`src/rtl/hand_command_gen.sv`:
```
// hand_command_gen: converts left/right hand coordinates into throttle/roll/pitch
// drone commands. Arm/disarm FSM, dead-zone substitution, loss-of-tracking
// watchdog (hover command) and a two-stage arithmetic pipeline (latency N+2).
// Optional macro HAND_CMD_SMOOTH_EN: 4-tap moving-average filter on the
// command values, adding one register stage (latency N+3).
module hand_command_gen #(
  parameter int unsigned DEAD_Y         = 512,
  parameter int unsigned THR_SHIFT      = 1,
  parameter int unsigned ROLL_SHIFT     = 2,
  parameter int unsigned PITCH_SHIFT    = 4,
  parameter int unsigned Z_CENTER       = 2048,
  parameter int unsigned ARM_FRAMES     = 8,
  parameter int unsigned DISARM_FRAMES  = 4,
  parameter int unsigned TIMEOUT_CYCLES = 6500000,
  parameter int unsigned HOVER_THR      = 128
) (
  input  logic              clk,
  input  logic              reset,
  input  logic              frame_valid,
  input  logic [15:0]       left_x,
  input  logic [15:0]       left_y,
  input  logic [15:0]       left_z,
  input  logic [15:0]       right_x,
  input  logic [15:0]       right_y,
  input  logic [15:0]       right_z,
  output logic              cmd_valid,
  output logic [7:0]        throttle,
  output logic signed [7:0] roll,
  output logic signed [7:0] pitch,
  output logic              armed
);

  localparam int unsigned AW = $clog2(ARM_FRAMES + 1);
  localparam int unsigned DW = $clog2(DISARM_FRAMES + 1);
  localparam int unsigned WW = $clog2(TIMEOUT_CYCLES + 1);
  localparam logic [15:0]        DEAD_Y16 = 16'(DEAD_Y);
  localparam logic signed [17:0] DEAD_Y18 = 18'(DEAD_Y);
  localparam logic signed [17:0] ZC18     = 18'(Z_CENTER);
  localparam logic [AW-1:0]      ARM_N    = AW'(ARM_FRAMES);
  localparam logic [DW-1:0]      DIS_LAST = DW'(DISARM_FRAMES - 1);
  localparam logic [WW-1:0]      TO_LAST  = WW'(TIMEOUT_CYCLES - 1);
  localparam logic [7:0]         HOVER8   = 8'(HOVER_THR);

  typedef enum logic [1:0] {IDLE, ARMING, ACTIVE, HOVER} state_t;

  state_t        state, state_next;
  logic [AW-1:0] arm_cnt, arm_next, arm_inc;
  logic [DW-1:0] dis_cnt, dis_next;
  logic [WW-1:0] wdog, wdog_next;
  logic          l_dead, r_dead, qual, both_dead, emit, hover_fire;
  logic          unused_x;

  logic               s1_valid, s1_bd;
  logic [15:0]        s1_ly, s1_ry, s1_lz, s1_rz;
  logic signed [17:0] sum_y, avg_y, thr_raw, roll_raw, sum_z, avg_z, pitch_raw;
  logic [7:0]         thr_c;
  logic signed [7:0]  roll_c, pitch_c;

  function automatic logic [7:0] sat_u8(input logic signed [17:0] v);
    if (v < 18'sd0)        return 8'd0;
    else if (v > 18'sd255) return 8'd255;
    else                   return v[7:0];
  endfunction

  function automatic logic signed [7:0] sat_s8(input logic signed [17:0] v);
    if (v > 18'sd127)       return 8'sd127;
    else if (v < -18'sd127) return -8'sd127;
    else                    return v[7:0];
  endfunction

  // Dead-zone classification of the incoming frame
  always_comb begin
    unused_x  = ^{left_x, right_x};
    l_dead    = (left_y >= DEAD_Y16);
    r_dead    = (right_y >= DEAD_Y16);
    qual      = !l_dead && !r_dead;
    both_dead = l_dead && r_dead;
  end

  // State register with arm, disarm and watchdog counters
  always_ff @(posedge clk) begin
    if (reset) begin
      state   <= IDLE;
      arm_cnt <= '0;
      dis_cnt <= '0;
      wdog    <= '0;
    end else begin
      state   <= state_next;
      arm_cnt <= arm_next;
      dis_cnt <= dis_next;
      wdog    <= wdog_next;
    end
  end

  // Next-state logic: arming qualification, disarm counting, watchdog expiry
  always_comb begin
    state_next = state;
    arm_next   = arm_cnt;
    dis_next   = dis_cnt;
    wdog_next  = '0;
    emit       = 1'b0;
    hover_fire = 1'b0;
    arm_inc    = arm_cnt + 1'b1;
    unique case (state)
      IDLE, ARMING: begin
        if (frame_valid) begin
          if (!qual) begin
            state_next = IDLE;
            arm_next   = '0;
          end else if (arm_inc == ARM_N) begin
            state_next = ACTIVE;
            arm_next   = '0;
            emit       = 1'b1;
          end else begin
            state_next = ARMING;
            arm_next   = arm_inc;
          end
        end
      end
      ACTIVE, HOVER: begin
        if (frame_valid) begin
          emit       = 1'b1;
          state_next = ACTIVE;
          if (!both_dead) begin
            dis_next = '0;
          end else if (dis_cnt == DIS_LAST) begin
            state_next = IDLE;
            dis_next   = '0;
          end else begin
            dis_next = dis_cnt + 1'b1;
          end
        end else if (state == ACTIVE) begin
          // wdog reads k-1 in the k-th cycle after a frame, so expiry lands
          // on cycle TIMEOUT_CYCLES and the hover command one cycle later
          if (wdog == TO_LAST) begin
            hover_fire = 1'b1;
            state_next = HOVER;
          end else begin
            wdog_next = wdog + 1'b1;
          end
        end
      end
      default: state_next = IDLE;
    endcase
  end

  // FSM outputs
  always_comb begin
    armed = (state == ACTIVE) || (state == HOVER);
  end

`ifdef HAND_CMD_SMOOTH_EN
  logic s1_first;
`endif

  // Stage 1: latch the frame with dead-hand y substitution
  always_ff @(posedge clk) begin
    if (reset) begin
      s1_valid <= 1'b0;
      s1_bd    <= 1'b0;
      s1_ly    <= '0;
      s1_ry    <= '0;
      s1_lz    <= '0;
      s1_rz    <= '0;
`ifdef HAND_CMD_SMOOTH_EN
      s1_first <= 1'b0;
`endif
    end else begin
      s1_valid <= emit;
      if (emit) begin
        s1_bd <= both_dead;
        s1_ly <= (l_dead && !r_dead) ? right_y : left_y;
        s1_ry <= (r_dead && !l_dead) ? left_y : right_y;
        s1_lz <= left_z;
        s1_rz <= right_z;
`ifdef HAND_CMD_SMOOTH_EN
        s1_first <= (state != ACTIVE);
`endif
      end
    end
  end

  // Stage 2 arithmetic on 18-bit signed intermediates
  always_comb begin
    sum_y     = $signed({2'b00, s1_ly}) + $signed({2'b00, s1_ry});
    avg_y     = sum_y >>> 1;
    thr_raw   = (DEAD_Y18 - avg_y) >>> THR_SHIFT;
    roll_raw  = ($signed({2'b00, s1_ly}) - $signed({2'b00, s1_ry})) >>> ROLL_SHIFT;
    sum_z     = $signed({2'b00, s1_lz}) + $signed({2'b00, s1_rz});
    avg_z     = sum_z >>> 1;
    pitch_raw = (avg_z - ZC18) >>> PITCH_SHIFT;
    thr_c     = s1_bd ? 8'd0 : sat_u8(thr_raw);
    roll_c    = s1_bd ? 8'sd0 : sat_s8(roll_raw);
    pitch_c   = s1_bd ? 8'sd0 : sat_s8(pitch_raw);
  end

`ifdef HAND_CMD_SMOOTH_EN
  logic              s2_valid, s2_bd, s2_first, pend, pre;
  logic [7:0]        s2_thr;
  logic signed [7:0] s2_roll, s2_pitch;
  logic [7:0]        h_thr [3];
  logic signed [7:0] h_roll [3];
  logic signed [7:0] h_pitch [3];
  logic [9:0]        thr_sum;
  logic signed [9:0] roll_sum, pitch_sum;

  // Stage 2 register holding the unfiltered command
  always_ff @(posedge clk) begin
    if (reset) begin
      s2_valid <= 1'b0;
      s2_bd    <= 1'b0;
      s2_first <= 1'b0;
      s2_thr   <= '0;
      s2_roll  <= '0;
      s2_pitch <= '0;
    end else begin
      s2_valid <= s1_valid;
      if (s1_valid) begin
        s2_bd    <= s1_bd;
        s2_first <= s1_first;
        s2_thr   <= thr_c;
        s2_roll  <= roll_c;
        s2_pitch <= pitch_c;
      end
    end
  end

  // Four-tap sums over the new sample and the three previous history entries
  always_comb begin
    pre       = s2_first | pend;
    thr_sum   = {2'b00, s2_thr} + {2'b00, h_thr[0]} + {2'b00, h_thr[1]} + {2'b00, h_thr[2]};
    roll_sum  = {{2{s2_roll[7]}}, s2_roll} + {{2{h_roll[0][7]}}, h_roll[0]}
              + {{2{h_roll[1][7]}}, h_roll[1]} + {{2{h_roll[2][7]}}, h_roll[2]};
    pitch_sum = {{2{s2_pitch[7]}}, s2_pitch} + {{2{h_pitch[0][7]}}, h_pitch[0]}
              + {{2{h_pitch[1][7]}}, h_pitch[1]} + {{2{h_pitch[2][7]}}, h_pitch[2]};
  end

  // Stage 3: filtered output; a preload pending across a both-dead frame is
  // applied to the next live sample so stale history never leaks out
  always_ff @(posedge clk) begin
    if (reset) begin
      cmd_valid <= 1'b0;
      throttle  <= '0;
      roll      <= '0;
      pitch     <= '0;
      pend      <= 1'b0;
      h_thr     <= '{default: '0};
      h_roll    <= '{default: '0};
      h_pitch   <= '{default: '0};
    end else begin
      cmd_valid <= s2_valid | hover_fire;
      if (s2_valid) begin
        if (s2_bd) begin
          throttle <= '0;
          roll     <= '0;
          pitch    <= '0;
          if (s2_first) pend <= 1'b1;
        end else begin
          pend <= 1'b0;
          if (pre) begin
            throttle <= s2_thr;
            roll     <= s2_roll;
            pitch    <= s2_pitch;
            h_thr    <= '{s2_thr, s2_thr, s2_thr};
            h_roll   <= '{s2_roll, s2_roll, s2_roll};
            h_pitch  <= '{s2_pitch, s2_pitch, s2_pitch};
          end else begin
            throttle <= thr_sum[9:2];
            roll     <= roll_sum[9:2];
            pitch    <= pitch_sum[9:2];
            h_thr    <= '{h_thr[1], h_thr[0], s2_thr};
            h_roll   <= '{h_roll[1], h_roll[0], s2_roll};
            h_pitch  <= '{h_pitch[1], h_pitch[0], s2_pitch};
          end
        end
      end else if (hover_fire) begin
        throttle <= HOVER8;
        roll     <= '0;
        pitch    <= '0;
      end
    end
  end
`else
  // Stage 2 register: frame commands take priority over a colliding hover
  always_ff @(posedge clk) begin
    if (reset) begin
      cmd_valid <= 1'b0;
      throttle  <= '0;
      roll      <= '0;
      pitch     <= '0;
    end else begin
      cmd_valid <= s1_valid | hover_fire;
      if (s1_valid) begin
        throttle <= thr_c;
        roll     <= roll_c;
        pitch    <= pitch_c;
      end else if (hover_fire) begin
        throttle <= HOVER8;
        roll     <= '0;
        pitch    <= '0;
      end
    end
  end
`endif

endmodule

```
`config.mk`:
```
export PLATFORM = asap7
export DESIGN_NAME = hand_command_gen
export DESIGN_NICKNAME = d
export VERILOG_FILES = /design/src/rtl/hand_command_gen.sv
export SDC_FILE = /design/constraint.sdc
export NUM_CORES = 1
export LEC_CHECK = 0
export BUFFER_PORTS_ARGS = -buffer_cell BUFx2_ASAP7_75t_R
export CORE_AREA = 0.5 0.5 17.7 17.9
export CORNER = BC
export DETAILED_ROUTE_END_ITERATION = 6
export DIE_AREA = 0 0 18.2 18.4
export PLACE_DENSITY = 0.67
export SYNTH_ARGS = -nofsm -noshare
export SYNTH_HDL_FRONTEND = slang
export SYNTH_SLANG_ARGS = --single-unit
export TNS_END_PERCENT = 5
```
`constraint.sdc`:
```
# times in ps, capacitances in fF
create_clock -name clk -period 450 [get_ports clk]
set_input_delay 22.5 -clock clk [delete_from_list [all_inputs] [get_ports clk]]
set_output_delay 22.5 -clock clk [all_outputs]
set_load 1 [all_outputs]
```
`asap7_excerpts/config.mk`:
```
# From asap7/config.mk (excerpt)
# The design's config.mk overrides what is set with ?=.
export DONT_USE_CELLS          = *x1p*_ASAP7* *xp*_ASAP7*
export DONT_USE_CELLS          += SDF* ICG*
export PLACE_DENSITY ?= 0.60
export MIN_ROUTING_LAYER       ?= M2
export MIN_CLK_ROUTING_LAYER   ?= M4
export MAX_ROUTING_LAYER       ?= M7
```
`asap7_excerpts/tech.lef`:
```
# From asap7/lef/asap7_tech_1x_201209.lef (excerpt)
LAYER M2
  TYPE ROUTING ;
  DIRECTION HORIZONTAL ;
  WIDTH 0.018 ;
  PITCH 0.045 0.036 ;
END M2
LAYER M3
  TYPE ROUTING ;
  DIRECTION VERTICAL ;
  PITCH 0.036 ;
  WIDTH 0.018 ;
END M3
LAYER M4
  TYPE ROUTING ;
  DIRECTION HORIZONTAL ;
  PITCH 0.048 ;
  WIDTH 0.024 ;
END M4
LAYER M5
  TYPE ROUTING ;
  DIRECTION VERTICAL ;
  PITCH 0.048 ;
  WIDTH 0.024 ;
END M5
LAYER M6
  TYPE ROUTING ;
  DIRECTION HORIZONTAL ;
  PITCH 0.064 ;
  WIDTH 0.032 ;
END M6
LAYER M7
  TYPE ROUTING ;
  DIRECTION VERTICAL ;
  PITCH 0.064 ;
  WIDTH 0.032 ;
  TYPE ROUTING ;
  DIRECTION VERTICAL ;
END M7
# From asap7/lef/asap7sc7p5t_28_R_1x_220121a.lef (excerpt)
SITE asap7sc7p5t
  CLASS CORE ;
  SIZE 0.054 BY 0.270 ;
END asap7sc7p5t
```
`asap7_excerpts/setRC.tcl`:
```
# From asap7/setRC.tcl (excerpt)
# kohm/um and fF/um, for estimates until the routed wires are extracted.
set_layer_rc -layer M2 -resistance 4.62311E-02 -capacitance 1.84542E-01
set_layer_rc -layer M3 -resistance 3.63251E-02 -capacitance 1.53955E-01
set_layer_rc -layer M4 -resistance 2.03083E-02 -capacitance 1.89434E-01
set_layer_rc -layer M5 -resistance 1.93005E-02 -capacitance 1.71593E-01
set_layer_rc -layer M6 -resistance 1.18619E-02 -capacitance 1.76146E-01
set_layer_rc -layer M7 -resistance 1.25311E-02 -capacitance 1.47030E-01
set_wire_rc -signal -resistance 3.23151E-02 -capacitance 1.73323E-01
set_wire_rc -clock -resistance 5.13971E-02 -capacitance 1.44549E-01
```
`asap7_excerpts/cells.lib`:
```
/* Parts of the Liberty data used for synthesis and timing (excerpt, values as in the source).
   Cells: for some kinds of gate, the type with the most instances after synthesis of run 1. It also
   covers part of the worst setup path after layout of run 1. Delay tables are given for some arcs
   of that path, cut to the rows and columns near its slews and loads. Of an arc's conditions, only
   those that set its delay on the path are kept. The other tables are samples, cut to their first
   index points. Units and nominal conditions, the same in each file, are given once. Everything
   else is left out. */
/* asap7/lib/NLDM/asap7sc7p5t_AO_RVT_FF_nldm_211120.lib.gz */
library (asap7sc7p5t_AO_RVT_FF_nldm_211120) {
  delay_model : table_lookup;
  capacitive_load_unit (1,ff);
  leakage_power_unit : "1pW";
  time_unit : "1ps";
  voltage_unit : "1V";
  nom_temperature : 0;
  nom_voltage : 0.77;
  operating_conditions (PVT_0P77V_0C) {
    process : 1;
    temperature : 0;
    voltage : 0.77;
  }
  lu_table_template (delay_template_7x7_x1) {
    variable_1 : input_net_transition;
    variable_2 : total_output_net_capacitance;
  }
  power_lut_template (power_template_7x7_x1) {
    variable_1 : input_transition_time;
    variable_2 : total_output_net_capacitance;
  }
  cell (AO21x1_ASAP7_75t_R) {
    area : 0.08748;
    pin (Y) {
      direction : output;
      function : "(A1 * A2) + (B)";
      timing () {
        related_pin : "B";
        timing_sense : positive_unate;
        timing_type : combinational;
        when : "(!A1 * A2)";
        cell_fall (delay_template_7x7_x1) {
          index_1 ("5, 10");
          index_2 ("0.72, 1.44");
          values ( \
            "14.9859, 17.1689", \
            "16.1007, 18.2854" \
          );
        }
      }
    }
    pin (A1) {
      direction : input;
      capacitance : 0.620008;
    }
    pin (A2) {
      direction : input;
      capacitance : 0.634173;
    }
    pin (B) {
      direction : input;
      capacitance : 0.634463;
    }
  }
  cell (AO22x1_ASAP7_75t_R) {
    area : 0.13122;
    leakage_power () {
      value : 71.8776;
    }
    pin (Y) {
      direction : output;
      function : "(A1 * A2) + (B1 * B2)";
      internal_power () {
        related_pin : "B2";
        when : "(!A1 * !A2 * B1)";
        rise_power (power_template_7x7_x1) {
          index_1 ("5, 10, 20");
          index_2 ("0.72, 1.44");
          values ( \
            "0.130916, 0.136269", \
            "0.126474, 0.131515", \
            "0.122539, 0.12591" \
          );
        }
      }
    }
    pin (A1) {
      direction : input;
      capacitance : 0.415121;
    }
    pin (A2) {
      direction : input;
      capacitance : 0.451093;
    }
    pin (B1) {
      direction : input;
      capacitance : 0.439486;
    }
    pin (B2) {
      direction : input;
      capacitance : 0.466129;
    }
  }
}
/* asap7/lib/NLDM/asap7sc7p5t_INVBUF_RVT_FF_nldm_220122.lib.gz */
library (asap7sc7p5t_INVBUF_RVT_FF_nldm_211120) {
  lu_table_template (delay_template_7x7_x1) {
    variable_1 : input_net_transition;
    variable_2 : total_output_net_capacitance;
  }
  cell (INVx1_ASAP7_75t_R) {
    area : 0.04374;
    leakage_power () {
      value : 32.6162;
    }
    pin (Y) {
      direction : output;
      function : "!A";
      timing () {
        related_pin : "A";
        timing_sense : negative_unate;
        timing_type : combinational;
        cell_fall (delay_template_7x7_x1) {
          index_1 ("20, 40, 80");
          index_2 ("0.72, 1.44, 2.88, 5.76");
          values ( \
            "7.4414, 10.1602, 14.3589, 21.2492", \
            "9.35102, 13.0167, 18.6943, 27.2499", \
            "11.6061, 16.525, 24.021, 35.6269" \
          );
        }
      }
    }
    pin (A) {
      direction : input;
      capacitance : 0.683716;
    }
  }
}
/* asap7/lib/NLDM/asap7sc7p5t_OA_RVT_FF_nldm_211120.lib.gz */
library (asap7sc7p5t_OA_RVT_FF_nldm_211120) {
  lu_table_template (delay_template_7x7_x1) {
    variable_1 : input_net_transition;
    variable_2 : total_output_net_capacitance;
  }
  cell (OA211x2_ASAP7_75t_R) {
    area : 0.11664;
    pin (Y) {
      direction : output;
      function : "(A1 * B * C) + (A2 * B * C)";
      timing () {
        related_pin : "A2";
        timing_sense : positive_unate;
        timing_type : combinational;
        cell_fall (delay_template_7x7_x1) {
          index_1 ("10, 20, 40");
          index_2 ("1.44, 2.88, 5.76");
          values ( \
            "23.5575, 26.3436, 30.8953", \
            "26.6167, 29.4031, 33.9049", \
            "32.2548, 35.0184, 39.5436" \
          );
        }
      }
    }
    pin (A1) {
      direction : input;
      capacitance : 0.541166;
    }
    pin (A2) {
      direction : input;
      capacitance : 0.570419;
    }
    pin (B) {
      direction : input;
      capacitance : 0.437017;
    }
    pin (C) {
      direction : input;
      capacitance : 0.447261;
    }
  }
}
/* asap7/lib/NLDM/asap7sc7p5t_SIMPLE_RVT_FF_nldm_211120.lib.gz */
library (asap7sc7p5t_SIMPLE_RVT_FF_nldm_250407) {
  lu_table_template (delay_template_7x7) {
    variable_1 : input_net_transition;
    variable_2 : total_output_net_capacitance;
  }
  cell (AND2x2_ASAP7_75t_R) {
    area : 0.08748;
    cell_leakage_power : 91.3895;
    leakage_power () {
      value : 91.3895;
    }
    pin (Y) {
      direction : output;
      function : "(A * B)";
    }
    pin (A) {
      direction : input;
      capacitance : 0.565527;
    }
    pin (B) {
      direction : input;
      capacitance : 0.577011;
    }
  }
  cell (FAx1_ASAP7_75t_R) {
    area : 0.20412;
    pin (CON) {
      direction : output;
      function : "(!A * !B) + (!A * !CI) + (!B * !CI)";
      timing () {
        related_pin : "CI";
        timing_sense : negative_unate;
        timing_type : combinational;
        when : "(A * !B)";
        cell_fall (delay_template_7x7) {
          index_1 ("10, 20, 40");
          index_2 ("1.44, 2.88");
          values ( \
            "15.5025, 21.48", \
            "18.5059, 24.4997", \
            "23.4233, 30.4684" \
          );
        }
      }
    }
    pin (SN) {
      direction : output;
      function : "(A * B * !CI) + (A * !B * CI) + (!A * B * CI) + (!A * !B * !CI)";
    }
    pin (A) {
      direction : input;
      capacitance : 2.04328;
    }
    pin (B) {
      direction : input;
      capacitance : 2.24198;
    }
    pin (CI) {
      direction : input;
      capacitance : 1.65129;
    }
  }
  cell (OR3x1_ASAP7_75t_R) {
    area : 0.08748;
    pin (Y) {
      direction : output;
      function : "(A) + (B) + (C)";
      timing () {
        related_pin : "A";
        timing_sense : positive_unate;
        timing_type : combinational;
        cell_fall (delay_template_7x7) {
          index_1 ("5, 10, 20");
          index_2 ("0.72, 1.44");
          values ( \
            "17.9991, 20.5635", \
            "19.2306, 21.7854", \
            "22.079, 24.6317" \
          );
        }
      }
    }
    pin (A) {
      direction : input;
      capacitance : 0.653695;
    }
    pin (B) {
      direction : input;
      capacitance : 0.613187;
    }
    pin (C) {
      direction : input;
      capacitance : 0.646268;
    }
  }
  cell (OR5x1_ASAP7_75t_R) {
    area : 0.11664;
    pin (Y) {
      direction : output;
      function : "(A) + (B) + (C) + (D) + (E)";
      timing () {
        related_pin : "E";
        timing_sense : positive_unate;
        timing_type : combinational;
        cell_fall (delay_template_7x7) {
          index_1 ("5, 10, 20");
          index_2 ("2.88, 5.76");
          values ( \
            "39.835, 48.3359", \
            "40.6736, 49.1681", \
            "42.1233, 50.6051" \
          );
        }
      }
    }
    pin (A) {
      direction : input;
      capacitance : 0.56734;
    }
    pin (B) {
      direction : input;
      capacitance : 0.522478;
    }
    pin (C) {
      direction : input;
      capacitance : 0.520474;
    }
    pin (D) {
      direction : input;
      capacitance : 0.52088;
    }
    pin (E) {
      direction : input;
      capacitance : 0.561649;
    }
  }
}
/* asap7/lib/NLDM/asap7sc7p5t_SEQ_RVT_FF_nldm_220123.lib */
library (asap7sc7p5t_SEQ_RVT_FF_nldm_220123) {
  lu_table_template (delay_template_7x7) {
    variable_1 : input_net_transition;
    variable_2 : total_output_net_capacitance;
  }
  power_lut_template (passive_power_template_7x1) {
    variable_1 : input_transition_time;
  }
  cell (DFFHQNx1_ASAP7_75t_R) {
    area : 0.2916;
    leakage_power () {
      value : 150.698;
    }
    pin (QN) {
      direction : output;
      function : "IQN";
      timing () {
        related_pin : "CLK";
        timing_sense : non_unate;
        timing_type : rising_edge;
        cell_rise (delay_template_7x7) {
          index_1 ("5, 10, 20, 40");
          index_2 ("1.44, 2.88, 5.76");
          values ( \
            "37.0862, 42.5329, 51.6495", \
            "38.6193, 44.0722, 53.2093", \
            "41.225, 46.6707, 55.7888", \
            "44.9369, 50.3807, 59.4977" \
          );
        }
      }
    }
    pin (CLK) {
      direction : input;
      capacitance : 0.52201;
      internal_power () {
        when : "(!D * !QN)";
        fall_power (passive_power_template_7x1) {
          index_1 ("5, 10");
          values ( \
            "0.729938, 0.724046" \
          );
        }
      }
    }
    pin (D) {
      direction : input;
      capacitance : 0.62135;
    }
    ff (IQN,IQNN) {
      clocked_on : "CLK";
      next_state : "!D";
    }
  }
}
```
; Use of the excerpt's cells after synthesis of run 1
[synth_cells_by_type]
columns = cell_type, count, area_um2
row1 = DFFHQNx1, 123, 35.867
row2 = INVx1, 120, 5.249
row3 = AO22x1, 61, 8.004
row4 = AND2x2, 61, 5.336
row5 = AO21x1, 39, 3.412
row6 = OR3x1, 22, 1.925
row7 = OA211x2, 20, 2.333
row8 = OR5x1, 6, 0.700
row9 = FAx1, 2, 0.408
row10 = types not in the excerpt (35), 459, 53.494
row11 = all cells, 913, 116.727

; Cell delays on the worst setup path of the routed design of run 1
; With extracted wires. A load is pins plus wire; the timer also models wire resistance, so a delay can differ from the table's value at that load.
[layout_path_start]
path_kind = register -> register
launch_clock_arrival_ps = 62.4
[layout_arcs]
columns = cell_type, pins, edges, input_wire_delay_ps, input_slew_ps, load_cap_fF, arc_delay_ps
row1 = DFFHQNx1, CLK->QN, rise->rise, 0.0, 12.1, 4.48, 49.6
row2 = INVx1, A->Y, rise->fall, 0.3, 36.2, 3.07, 18.2
row3 = OA211x2, A2->Y, fall->fall, 0.4, 23.7, 1.97, 28.6
row4 = OAI21x1, A1->Y, fall->rise, 0.1, 12.7, 5.70, 22.5
row5 = AOI211x1, A1->Y, rise->fall, 0.6, 39.3, 3.13, 27.5
row6 = OA31x2, A2->Y, fall->fall, 0.7, 40.5, 4.29, 28.0
row7 = OAI21x1, A1->Y, fall->rise, 0.3, 17.6, 1.11, 12.2
row8 = MAJx2, C->Y, rise->rise, 0.1, 17.0, 1.19, 19.1
row9 = MAJx2, C->Y, rise->rise, 0.1, 9.5, 1.79, 18.7
row10 = FAx1, CI->CON, rise->fall, 0.1, 11.5, 2.67, 21.0
row11 = FAx1, CON->SN, fall->rise, 0.0, 40.1, 0.72, 16.7
row12 = INVx1, A->Y, rise->fall, 0.1, 27.9, 1.45, 11.3
row13 = OR3x1, A->Y, fall->fall, 0.1, 13.8, 1.41, 22.7
row14 = OR5x1, E->Y, fall->fall, 0.1, 12.1, 3.71, 43.2
row15 = AO32x1, B1->Y, fall->fall, 0.5, 28.1, 0.69, 27.0
row16 = AO21x1, B->Y, fall->fall, 0.1, 9.4, 0.92, 16.5
[layout_capture]
arrival_time_ps = 448.9
required_ps = 508.9
slack_ps = 60.0

==> results of run 1 <==
routing by layer:
metal	up-vias	part of all wire, %
M5	0	2.5
M4	81	6.6
M6	0	0
M2	4895	42
M1	3726	-
M7	-	0
M3	348	48
worst max-delay path, stage by stage (launching register included):
cell	delay, ps
DFFHQNx1_ASAP7_75t_R	50
INVx1_ASAP7_75t_R	18
OA211x2_ASAP7_75t_R	29
OAI21x1_ASAP7_75t_R	23
AOI211x1_ASAP7_75t_R	28
OA31x2_ASAP7_75t_R	28
OAI21x1_ASAP7_75t_R	12
MAJx2_ASAP7_75t_R	19
MAJx2_ASAP7_75t_R	19
FAx1_ASAP7_75t_R	38
INVx1_ASAP7_75t_R	11
OR3x1_ASAP7_75t_R	23
OR5x1_ASAP7_75t_R	43
AO32x1_ASAP7_75t_R	27
AO21x1_ASAP7_75t_R	17
kinds of logic after synthesis:
| logic type | synth area share [%] |
|---|---|
| AND/OR/NAND/NOR | 21.9 |
| AO/OA/AOI/OAI | 25.7 |
| buffers and inverters | 7.18 |
| flip-flops | 30.7 |
| XOR/XNOR | 10.3 |
| adder cells (fa/ha/maj) | 4.17 |
cell usage in the layout, fill, tap and decap left out, types with 26 or more instances in the layout:
cell,n
AND3x1_ASAP7_75t_R,45
DFFHQNx1_ASAP7_75t_R,123
XOR2x2_ASAP7_75t_R,33
AO21x1_ASAP7_75t_R,39
XNOR2x2_ASAP7_75t_R,41
OR2x2_ASAP7_75t_R,32
AND2x2_ASAP7_75t_R,61
BUFx2_ASAP7_75t_R,280
OA21x2_ASAP7_75t_R,27
OAI21x1_ASAP7_75t_R,26
AO22x1_ASAP7_75t_R,61
NAND2x1_ASAP7_75t_R,43
INVx1_ASAP7_75t_R,120
MAJx2_ASAP7_75t_R,34
repair_timing:
action,4_1_cts,5_1_grt
hold buffers,187,1
hold endpoints to repair,78,1
setup buffers,0,0
stage by stage:
stage          hold WS [ps]  cells  power (W)  worst slack, ps  cell area [µm²]
2_1_floorplan          26.9    913   0.000438             86.4              117
3_3_place_gp           36.9   1096   0.000453             60.4              125
3_5_place_dp           37.6   1096   0.000453             59.5              125
4_1_cts               0.317   1315   0.000942             58.9              144
5_1_grt              0.0482   1316   0.000958             46.6              144
6_report               2.56   1316   0.000937             60.0              144
layout make-up:
cell class / instances / share of cell area [%]
Multi-Input combinational cell: 627 / 50.2
Sequential cell: 123 / 24.9
Inverter: 120 / 3.64
Clock inverter: 14 / 1.66
Tap cell: 128 / 2.59
Timing Repair Buffer: 286 / 14.5
Clock buffer: 18 / 2.50
state kept, by name, summed over array words and instances, names as in the netlist:
signal     flops
wdog          23
s1_ly         16
s1_lz         16
s1_ry         16
s1_rz         16
pitch          8
roll           8
throttle       8
arm_cnt        4
dis_cnt        3
state          2
cmd_valid      1
s1_bd          1
s1_valid       1
report_power, final:
group	switching (W)	internal, W	leakage [nW]
clock network	0.000219	0.000252	4.71
logic	0.0000190	0.0000345	75.2
registers	0.000000311	0.000413	20.3
total	0.000238	0.000699	100
path summary, 6_finish.rpt:
| kind | start | to | slack (ps) | cells past startpoint |
|---|---|---|---|---|
| min reg2reg | dis_cnt[2] | dis_cnt[2] | 38 | 1 |
| max | s1_ry[1] | roll[4] | 60 | 14 |
| max reg2reg | s1_ry[1] | roll[4] | 60 | 14 |
| min | reset | dis_cnt[1] | 3 | 3 |
==> reports/results.md, run 1 <==
| Group | Item | This run |
|---|---|---|
| yosys | Share of async-settable or async-resettable flops after synthesis | 0% |
| yosys | Cell with the most instances after synthesis | DFFHQNx1_ASAP7_75t_R |
| route | Number of vias per cell after detailed routing | 6.88 |
| cts | Number of clock sinks seen by CTS | 123 |
| grt | M4 Track Usage GR | 1.85% |
| placed design | Port bufs | 92 |
| timing | Upper clock frequency limit | 2.56 GHz |
| yosys | Number of instances in the synthesized netlist | 913 |
| yosys | Syn Nets | 1,014 |
| worst setup path | Kind of launch point of the worst setup path | flip-flop |
| floorplanning | Floorplan die height | 18.4 µm |
| yosys | Number of distinct library cells after synthesis | 44 |
| worst setup path | Worst setup path class | flip-flop to flip-flop |
| cts | Clock latency on the worst-skew pair | 64 ps |
| route | Post-DRT Antenna Nets | 0 |
| floorplanning | DIE WIDTH | 18.2 µm |
| cts | Number of buffers created by CTS | 17 |
| yosys | Synth top area cells | DFFHQNx1_ASAP7_75t_R 31%, AO22x1_ASAP7_75t_R 6.9%, XNOR2x2_ASAP7_75t_R 5.6% |
| yosys | Most used standard cells in the synthesized netlist | 123 x DFFHQNx1_ASAP7_75t_R, 120 x INVx1_ASAP7_75t_R, 61 x AND2x2_ASAP7_75t_R, 61 x AO22x1_ASAP7_75t_R, 45 x AND3x1_ASAP7_75t_R |
| yosys | Share of the synthesized area in the top cell type | 30.7% |
| timing | Relative slew margins | 51.4% |
| grt | Pin count of the biggest net entering global routing | 66 |
| cts | CTS tree | built |
| floorplanning | Starting utilization of the core area | 39.5% |
| yosys | Yosys warnings | 1 |
| timing | Final count of negative-setup-slack endpoints | 0 |
| yosys | Library cell with the largest summed area after synthesis | DFFHQNx1_ASAP7_75t_R |
| run | Max_cap viols | 0 |
| layout | Number of nets in the layout | 1,276 |
| hold path | Tightest Hold Check Type | input pin to flip-flop |
| layout | Share of cells above drive strength 1 | 50.3% |
| timing | Worst-margin pin slew | 155 ps |
| timing | Number of endpoints with negative hold slack in the final report | 0 |
| worst setup path | Capturing element type of the critical path | flip-flop |
| grt | Grt M2 use | 21.6% |
| floorplanning | Area of the die | 335 µm² |
| yosys | Sequential fraction of the synthesis area | 30.7% |
| route | DRC viols | 0 |
| layout | Multi-input gate area in the final layout | 72.5 µm² |
| route | Total length of routed M4 wires | 155 µm |
| worst setup path | Req. time, crit path | 509 ps |
| worst setup path | Worst EP arrival | 449 ps |
| floorplanning | Number of placed I/O pins | 125 |
| timing | Final period demand of the worst path | 390 ps |
| yosys | Top FF cell, synth | DFFHQNx1_ASAP7_75t_R |
| cts | Count of H-tree levels built during CTS | 4 |
| layout | Final standard cell utilization of the core | 48.8% |
| power | Peak supply drop | 2.49 mV |
| route | Routed WL per cell | 1.77 µm |
| cts | Clock root buffer | BUFx4_ASAP7_75t_R |
| yosys | Register bit total from synthesis | 123 |
| yosys | Post-synthesis average cell area | 0.128 µm² |
| layout | Sequential cell area in the final layout | 35.9 µm² |
| placed design | Final weighted congestion in routability-driven placement | 0.540 |
| worst setup path | Critical Path Fanout Max | 6 |
| timing | Layout Skew | 4.60 ps |
| floorplanning | Standard-cell row count | 64 |
| timing | Slew Viols, Final | 0 |
| cts | Max Root-Sink Buffers | 2 |
| floorplanning | CORE AREA | 296 µm² |
| route | Total M3 wirelength after detailed routing | 1130 µm |
| timing | Final period utilization | 86.7% |
| cts | Clock-pin slew of the registers on the worst-case setup and hold paths | 12 ps |
| grt | Overflow left after global routing | 0 |
| layout | Area delta synth->final | 23.6% |
| route | WL final | 2330 µm |
| power | Leak Pwr | 100 nW |
| grt | M3 usage | 16.9% |
| layout | Fill cell count | 1,500 |
| power | Total power density per cell area | 6490 nW/µm² |
| route | M2 layer wirelength in the final routing | 990 µm |
| layout | Number of inserted diodes | 0 |
| timing | RSZ-0062 raised after global routing | no |
| route | Length of the first detailed-routing pass in iterations | 4 |
| grt | Most utilized layer in the global route result | M2 |
| route | Vias | 9,050 |
| timing | Total Neg Setup Slack | 0 ps |
| grt | Total GRT Usage | 8.77% |
| status | Outcome | finished, final reports clean |
| route | Initial DRC Count | 243 |
| grt | Via count of the first global-routing pass | 8,533 |
| yosys | Area of the mapped netlist | 117 µm² |
| cts | # resized after CTS | 0 |
| grt | Global-route wire length before repair | 3860 µm |
| placed design | Estimated wirelength of the detail-placed design | 1690 µm |
Note: power is estimated with default switching activity, not from simulation.
==> inputs of run 2 (changes only) <==
Settings changed: PLACE_DENSITY 0.67 to not set.
==> run 2 against run 1 <==
  * Core utilization decreased by 0.12 points
  * Combinational power about the same
  * Global-route usage decreased by 0.053 points
  * Non-clock buffer count decreased by 2
  * Final cell count decreased by 0.15%
  * Critical endpoint is now roll[1]
  * Critical path type unchanged
  * Critical path depth unchanged
==> reports/results.md, run 2 (synthesis gave the netlist of run 1 again) <==
| Group | Item | This run |
|---|---|---|
| status | Outcome | finished, final reports clean |
| cts | Count of H-tree levels built during CTS | 4 |
| grt | Total GRT Usage | 8.72% |
| timing | Slew Viols, Final | 0 |
| floorplanning | CORE AREA | 296 µm² |
| grt | Global-route wire length before repair | 3810 µm |
| timing | Layout Skew | 6.55 ps |
| power | Fraction of power spent switching nets | 25.9% |
| timing | Final count of negative-setup-slack endpoints | 0 |
| worst setup path | Req. time, crit path | 508 ps |
| cts | # resized after CTS | 0 |
| timing | RSZ-0062 raised after global routing | no |
| power | Total power density per cell area | 6430 nW/µm² |
| timing | Upper clock frequency limit | 2.53 GHz |
| cts | Number of clock sinks seen by CTS | 123 |
| run | Max_cap viols | 0 |
| hold path | Tightest Hold Check Type | input pin to flip-flop |
| worst setup path | Worst setup path class | flip-flop to flip-flop |
| power | Internal power | 0.000685 W |
| cts | Clock root buffer | BUFx4_ASAP7_75t_R |
| worst setup path | Kind of launch point of the worst setup path | flip-flop |
| placed design | Final weighted congestion in routability-driven placement | 0.535 |
| placed design | Port bufs | 92 |
| cts | Number of buffers added for setup after CTS | 0 |
| cts | Max Root-Sink Buffers | 2 |
| timing | Total Neg Setup Slack | 0 ps |
| power | Part of the power in the clock network | 49.6% |
| placed design | Worst setup slack after placement | 55.8 ps |
| grt | Overflow left after global routing | 0 |
| route | Length of the first detailed-routing pass in iterations | 3 |
| route | Vias | 8,962 |
| cts | Clock latency on the worst-skew pair | 66 ps |
| layout | Area delta synth->final | 23.3% |
| cts | CTS tree | built |
| route | Post-DRT Antenna Nets | 0 |
| layout | Share of cells above drive strength 1 | 50.2% |
| layout | Register with the most flip-flops | wdog |
| layout | Number of inserted diodes | 0 |
| layout | Commonest cells after routing, fill and taps aside | 280 x BUFx2_ASAP7_75t_R, 123 x DFFHQNx1_ASAP7_75t_R, 120 x INVx1_ASAP7_75t_R, 61 x AO22x1_ASAP7_75t_R, 61 x AND2x2_ASAP7_75t_R |
| cts | Number of buffers created by CTS | 17 |
| layout | Leading cell type in the layout, fill and taps excluded | BUFx2_ASAP7_75t_R |
| route | WL final | 2320 µm |
| route | Routed WL per cell | 1.77 µm |
| route | DRC viols | 0 |
| floorplanning | Number of placed I/O pins | 125 |
| floorplanning | Floorplan die height | 18.4 µm |
| placed design | Estimated wirelength of the detail-placed design | 1670 µm |
| route | Number of vias per cell after detailed routing | 6.82 |
| layout | Number of flip-flops in the largest register | 23 |
| timing | Final period utilization | 87.9% |
| cts | Clock-pin slew of the registers on the worst-case setup and hold paths | 13 ps |
| timing | Relative slew margins | 52.1% |
| worst setup path | Critical Path Fanout Max | 6 |
| placed design | Total cell area at the placement stage | 124 µm² |
| floorplanning | Area of the die | 335 µm² |
| floorplanning | DIE WIDTH | 18.2 µm |
| grt | Pin count of the biggest net entering global routing | 66 |
| grt | Via count of the first global-routing pass | 8,377 |
| floorplanning | Starting utilization of the core area | 39.5% |
| timing | Worst-margin pin slew | 153 ps |
| worst setup path | Capturing element type of the critical path | flip-flop |
| layout | Cell area after layout | 144 µm² |
| power | Relative contribution of combinational cells to total power | 5.8% |
| timing | Number of endpoints with negative hold slack in the final report | 0 |
| timing | Final worst setup slack | 54.3 ps |
| floorplanning | Standard-cell row count | 64 |
| cts | Hold-fix buffers, CTS | 188 |
| worst setup path | Worst EP arrival | 454 ps |
| power | Peak supply drop | 2.34 mV |
| power | Leak Pwr | 99.9 nW |
| route | Initial DRC Count | 163 |
| power | Fraction of power consumed by sequential logic | 44.6% |
| timing | Final period demand of the worst path | 396 ps |
| power | Power dissipated by switching net loads | 0.000240 W |
| layout | Number of nets in the layout | 1,274 |
run 2: layer usage:
metal,up-vias,wire (µm),global-route usage [%]
M1,3723,-,-
M2,4827,1040,21.6
M3,347,1100,17.0
M4,65,137,1.90
M5,0,44,1.93
M6,0,0,0
M7,-,0,0
run 2: worst max-delay path, cell delays in order, from the launching register on:
cell and delay [ps]:
DFFHQNx1_ASAP7_75t_R 49, INVx1_ASAP7_75t_R 18, OA211x2_ASAP7_75t_R 29, OAI21x1_ASAP7_75t_R 23, AOI211x1_ASAP7_75t_R 28, OA31x2_ASAP7_75t_R 28
OAI21x1_ASAP7_75t_R 13, MAJx2_ASAP7_75t_R 19, MAJx2_ASAP7_75t_R 19, FAx1_ASAP7_75t_R 38, INVx1_ASAP7_75t_R 12, OR3x1_ASAP7_75t_R 23
OR5x1_ASAP7_75t_R 44, AO32x1_ASAP7_75t_R 27, AO21x1_ASAP7_75t_R 16
run 2: final cells by class:
class                   instances  area, µm²
fillers                      1500        152
multi-input cells             627       72.5
flip-flops and latches        123       35.9
repair buffers                284       20.8
inverters                     120       5.25
well taps                     128       3.73
clock buffers                  17       3.37
clock inverters                15       2.45
run 2: per-stage QoR:
step           util (%)  hold slack [ps]  power (W)  cells
6_report           48.6             1.73   0.000925   1314
5_1_grt            48.6            0.505   0.000946   1314
4_1_cts            48.6           0.0549   0.000931   1314
3_5_place_dp       42.0             36.9   0.000453   1094
3_3_place_gp       42.0             36.7   0.000453   1094
2_1_floorplan         -             26.9   0.000438    913
run 2: worst paths after layout:
kind,depth (start not counted),start,to,slack (ps)
max reg2reg,14,s1_ry[1],roll[1],54
min,3,reset,dis_cnt[2],2
max,14,s1_ry[1],roll[1],54
min reg2reg,1,dis_cnt[2],dis_cnt[2],37
run 2: power groups by stage:
stage          combinational (W)  clock [W]  sequential (W)
5_1_grt                0.0000557   0.000478        0.000413
4_1_cts                0.0000530   0.000465        0.000413
6_report               0.0000533   0.000459        0.000413
3_5_place_dp           0.0000267          0        0.000426
3_3_place_gp           0.0000267          0        0.000426
2_1_floorplan          0.0000118          0        0.000426
==> inputs of run 3 (changes only) <==
Settings changed: CORE_AREA 0.5 0.5 17.7 17.9 to 1 1 18.2 18.4, DIE_AREA 0 0 18.2 18.4 to 0 0 19.2 19.4, RECOVER_POWER set to 25.
==> run 3 against run 2 <==
  * Highest routed layer unchanged
  * Clock power up 23%
  * Die area up 11%
  * Sequential share of layout area down 0.088 points
  * Count of clock-buffer cells in the layout up 11
  * Cell area up 0.35%
  * Core utilization about the same
  * Final cell count about the same
  * Sequential power about the same
  * Combinational power about the same
  * Register-to-register slack about the same
==> reports/results.md, run 3 (synthesis gave the netlist of run 1 again) <==
| Group | Item | This run |
|---|---|---|
| route | Total length of routed M4 wires | 135 µm |
| layout | Commonest cells after routing, fill and taps aside | 284 x BUFx2_ASAP7_75t_R, 123 x DFFHQNx1_ASAP7_75t_R, 120 x INVx1_ASAP7_75t_R, 61 x AO22x1_ASAP7_75t_R, 61 x AND2x2_ASAP7_75t_R |
| grt | Overflow left after global routing | 0 |
| grt | Pin count of the biggest net entering global routing | 65 |
| worst setup path | Buf/Inv on CP | 2 |
| placed design | Final weighted congestion in routability-driven placement | 0.550 |
| route | Vias | 8,824 |
| floorplanning | CORE AREA | 297 µm² |
| cts | Number of clock sinks seen by CTS | 123 |
| worst setup path | Critical Path Fanout Max | 6 |
| cts | Clock latency on the worst-skew pair | 63 ps |
| worst setup path | Worst setup path class | flip-flop to flip-flop |
| cts | Count of H-tree levels built during CTS | 4 |
| cts | Clock root buffer | BUFx4_ASAP7_75t_R |
| worst setup path | Cells traversed along the worst timing path | INVx1, OA211x2, OAI21x1, AOI211x1, OA31x2, OAI21x1, MAJx2, MAJx2, FAx1, INVx1, OR3x1, OR5x1, AO32x1, AO21x1 |
| timing | Upper clock frequency limit | 2.53 GHz |
| cts | Number of buffers created by CTS | 17 |
| grt | Global-route wire length before repair | 3870 µm |
| timing | RSZ-0062 raised after global routing | no |
| worst setup path | Delay-heaviest family, CP | compound AO/OA/AOI/OAI gates |
| timing | Final hold slack | 3.14 ps |
| timing | Slew Viols, Final | 0 |
| run | Max_cap viols | 0 |
| worst setup path | Kind of launch point of the worst setup path | flip-flop |
| timing | Final count of negative-setup-slack endpoints | 0 |
| layout | Final standard cell utilization of the core | 48.7% |
| route | Post-DRT Antenna Nets | 0 |
| placed design | Estimated wirelength of the detail-placed design | 1730 µm |
| timing | Relative slew margins | 52.5% |
| worst setup path | Capturing element type of the critical path | flip-flop |
| route | WL final | 2370 µm |
| layout | Leading cell type in the layout, fill and taps excluded | BUFx2_ASAP7_75t_R |
| worst setup path | Crit path largest cell delay | 49 ps |
| layout | Number of inserted diodes | 0 |
| route | M2 layer wirelength in the final routing | 1050 µm |
| timing | Final period utilization | 88.0% |
| grt | Total GRT Usage | 7.91% |
| power | Leak Pwr | 101 nW |
| route | Length of the first detailed-routing pass in iterations | 4 |
| layout | Number of flip-flops in the largest register | 23 |
| placed design | Port bufs | 92 |
| power | Peak supply drop | 2.50 mV |
| cts | Max Root-Sink Buffers | 2 |
| floorplanning | Floorplan die height | 19.4 µm |
| route | Total M3 wirelength after detailed routing | 1100 µm |
| floorplanning | Number of placed I/O pins | 125 |
| layout | Number of nets in the layout | 1,273 |
| timing | Layout Skew | 3.55 ps |
| cts | CTS tree | built |
| timing | Number of endpoints with negative hold slack in the final report | 0 |
| hold path | Tightest Hold Check Type | input pin to flip-flop |
| route | Routed WL per cell | 1.80 µm |
| worst setup path | Worst EP arrival | 454 ps |
| route | Initial DRC Count | 187 |
| floorplanning | Area of the die | 372 µm² |
| power | Total power density per cell area | 7140 nW/µm² |
| route | DRC viols | 0 |
| layout | Area delta synth->final | 23.7% |
| route | Number of vias per cell after detailed routing | 6.72 |
| layout | Share of cells above drive strength 1 | 50.1% |
| status | Outcome | finished, final reports clean |
| worst setup path | Standard cell with the maximum stage delay on the critical path | DFFHQNx1_ASAP7_75t_R |
| cts | # resized after CTS | 0 |
| timing | Worst-margin pin slew | 152 ps |
| placed design | Worst setup slack after placement | 55.8 ps |
| timing | Final worst setup slack | 54.0 ps |
| timing | Total Neg Setup Slack | 0 ps |
| floorplanning | Standard-cell row count | 64 |
| timing | Final period demand of the worst path | 396 ps |
| floorplanning | DIE WIDTH | 19.2 µm |
| cts | Number of buffers added for setup after CTS | 0 |
| worst setup path | Req. time, crit path | 508 ps |
| cts | Hold-fix buffers, CTS | 187 |
| layout | Register with the most flip-flops | wdog |
| cts | Clock-pin slew of the registers on the worst-case setup and hold paths | 12 ps |
| grt | Via count of the first global-routing pass | 8,365 |
| floorplanning | Starting utilization of the core area | 39.3% |
[run 3: cell count changes in the layout (fill, tap and decap cells not counted), sizes merged]
cell and change:
BUF +10, CKINVDC -4, INV -7
[run 3: area by class of cell]
class                           count  area, µm²
Clock buffer                       28       5.99
Clock inverter                      4      0.365
Fill cell                        1502        152
Inverter                          120       5.25
Multi-Input combinational cell    627       72.5
Sequential cell                   123       35.9
Tap cell                          128       3.73
Timing Repair Buffer              283       20.7
[run 3: path summary, 6_finish.rpt]
check	from	end	slack, ps	cells past startpoint
setup / recovery	s1_ry[1]	roll[6]	54	14
hold / removal	reset	dis_cnt[1]	3	3
setup reg to reg	s1_ry[1]	roll[6]	54	14
hold reg to reg	dis_cnt[2]	dis_cnt[2]	37	1
[run 3: power breakdown]
part	total [W]	internal [W]	switching, W
Clock	0.000564	0.000380	0.000184
Sequential	0.000414	0.000413	0.000000313
Combinational	0.0000530	0.0000341	0.0000189
[run 3: per-stage QoR]
stage	cells	area, µm²	power, W
floorplan	913	117	0.000438
global placement	1094	124	0.000453
detailed placement	1094	124	0.000453
CTS	1313	144	0.00104
global route	1313	144	0.00105
finish	1313	144	0.00103
[run 3: layer usage]
metal	vias to the layer above	share of wire [%]	GRT usage [%]
M1	3721	-	-
M5	0	3.4	2.61
M4	72	5.7	2.00
M2	4717	44	19.1
M3	314	47	15.0
M7	-	0	0
M6	0	0	0
[run 3: tightest hold or removal path, stage by stage]
cell and delay (ps):
BUFx2_ASAP7_75t_R 10, BUFx2_ASAP7_75t_R 27, AOI21x1_ASAP7_75t_R 11
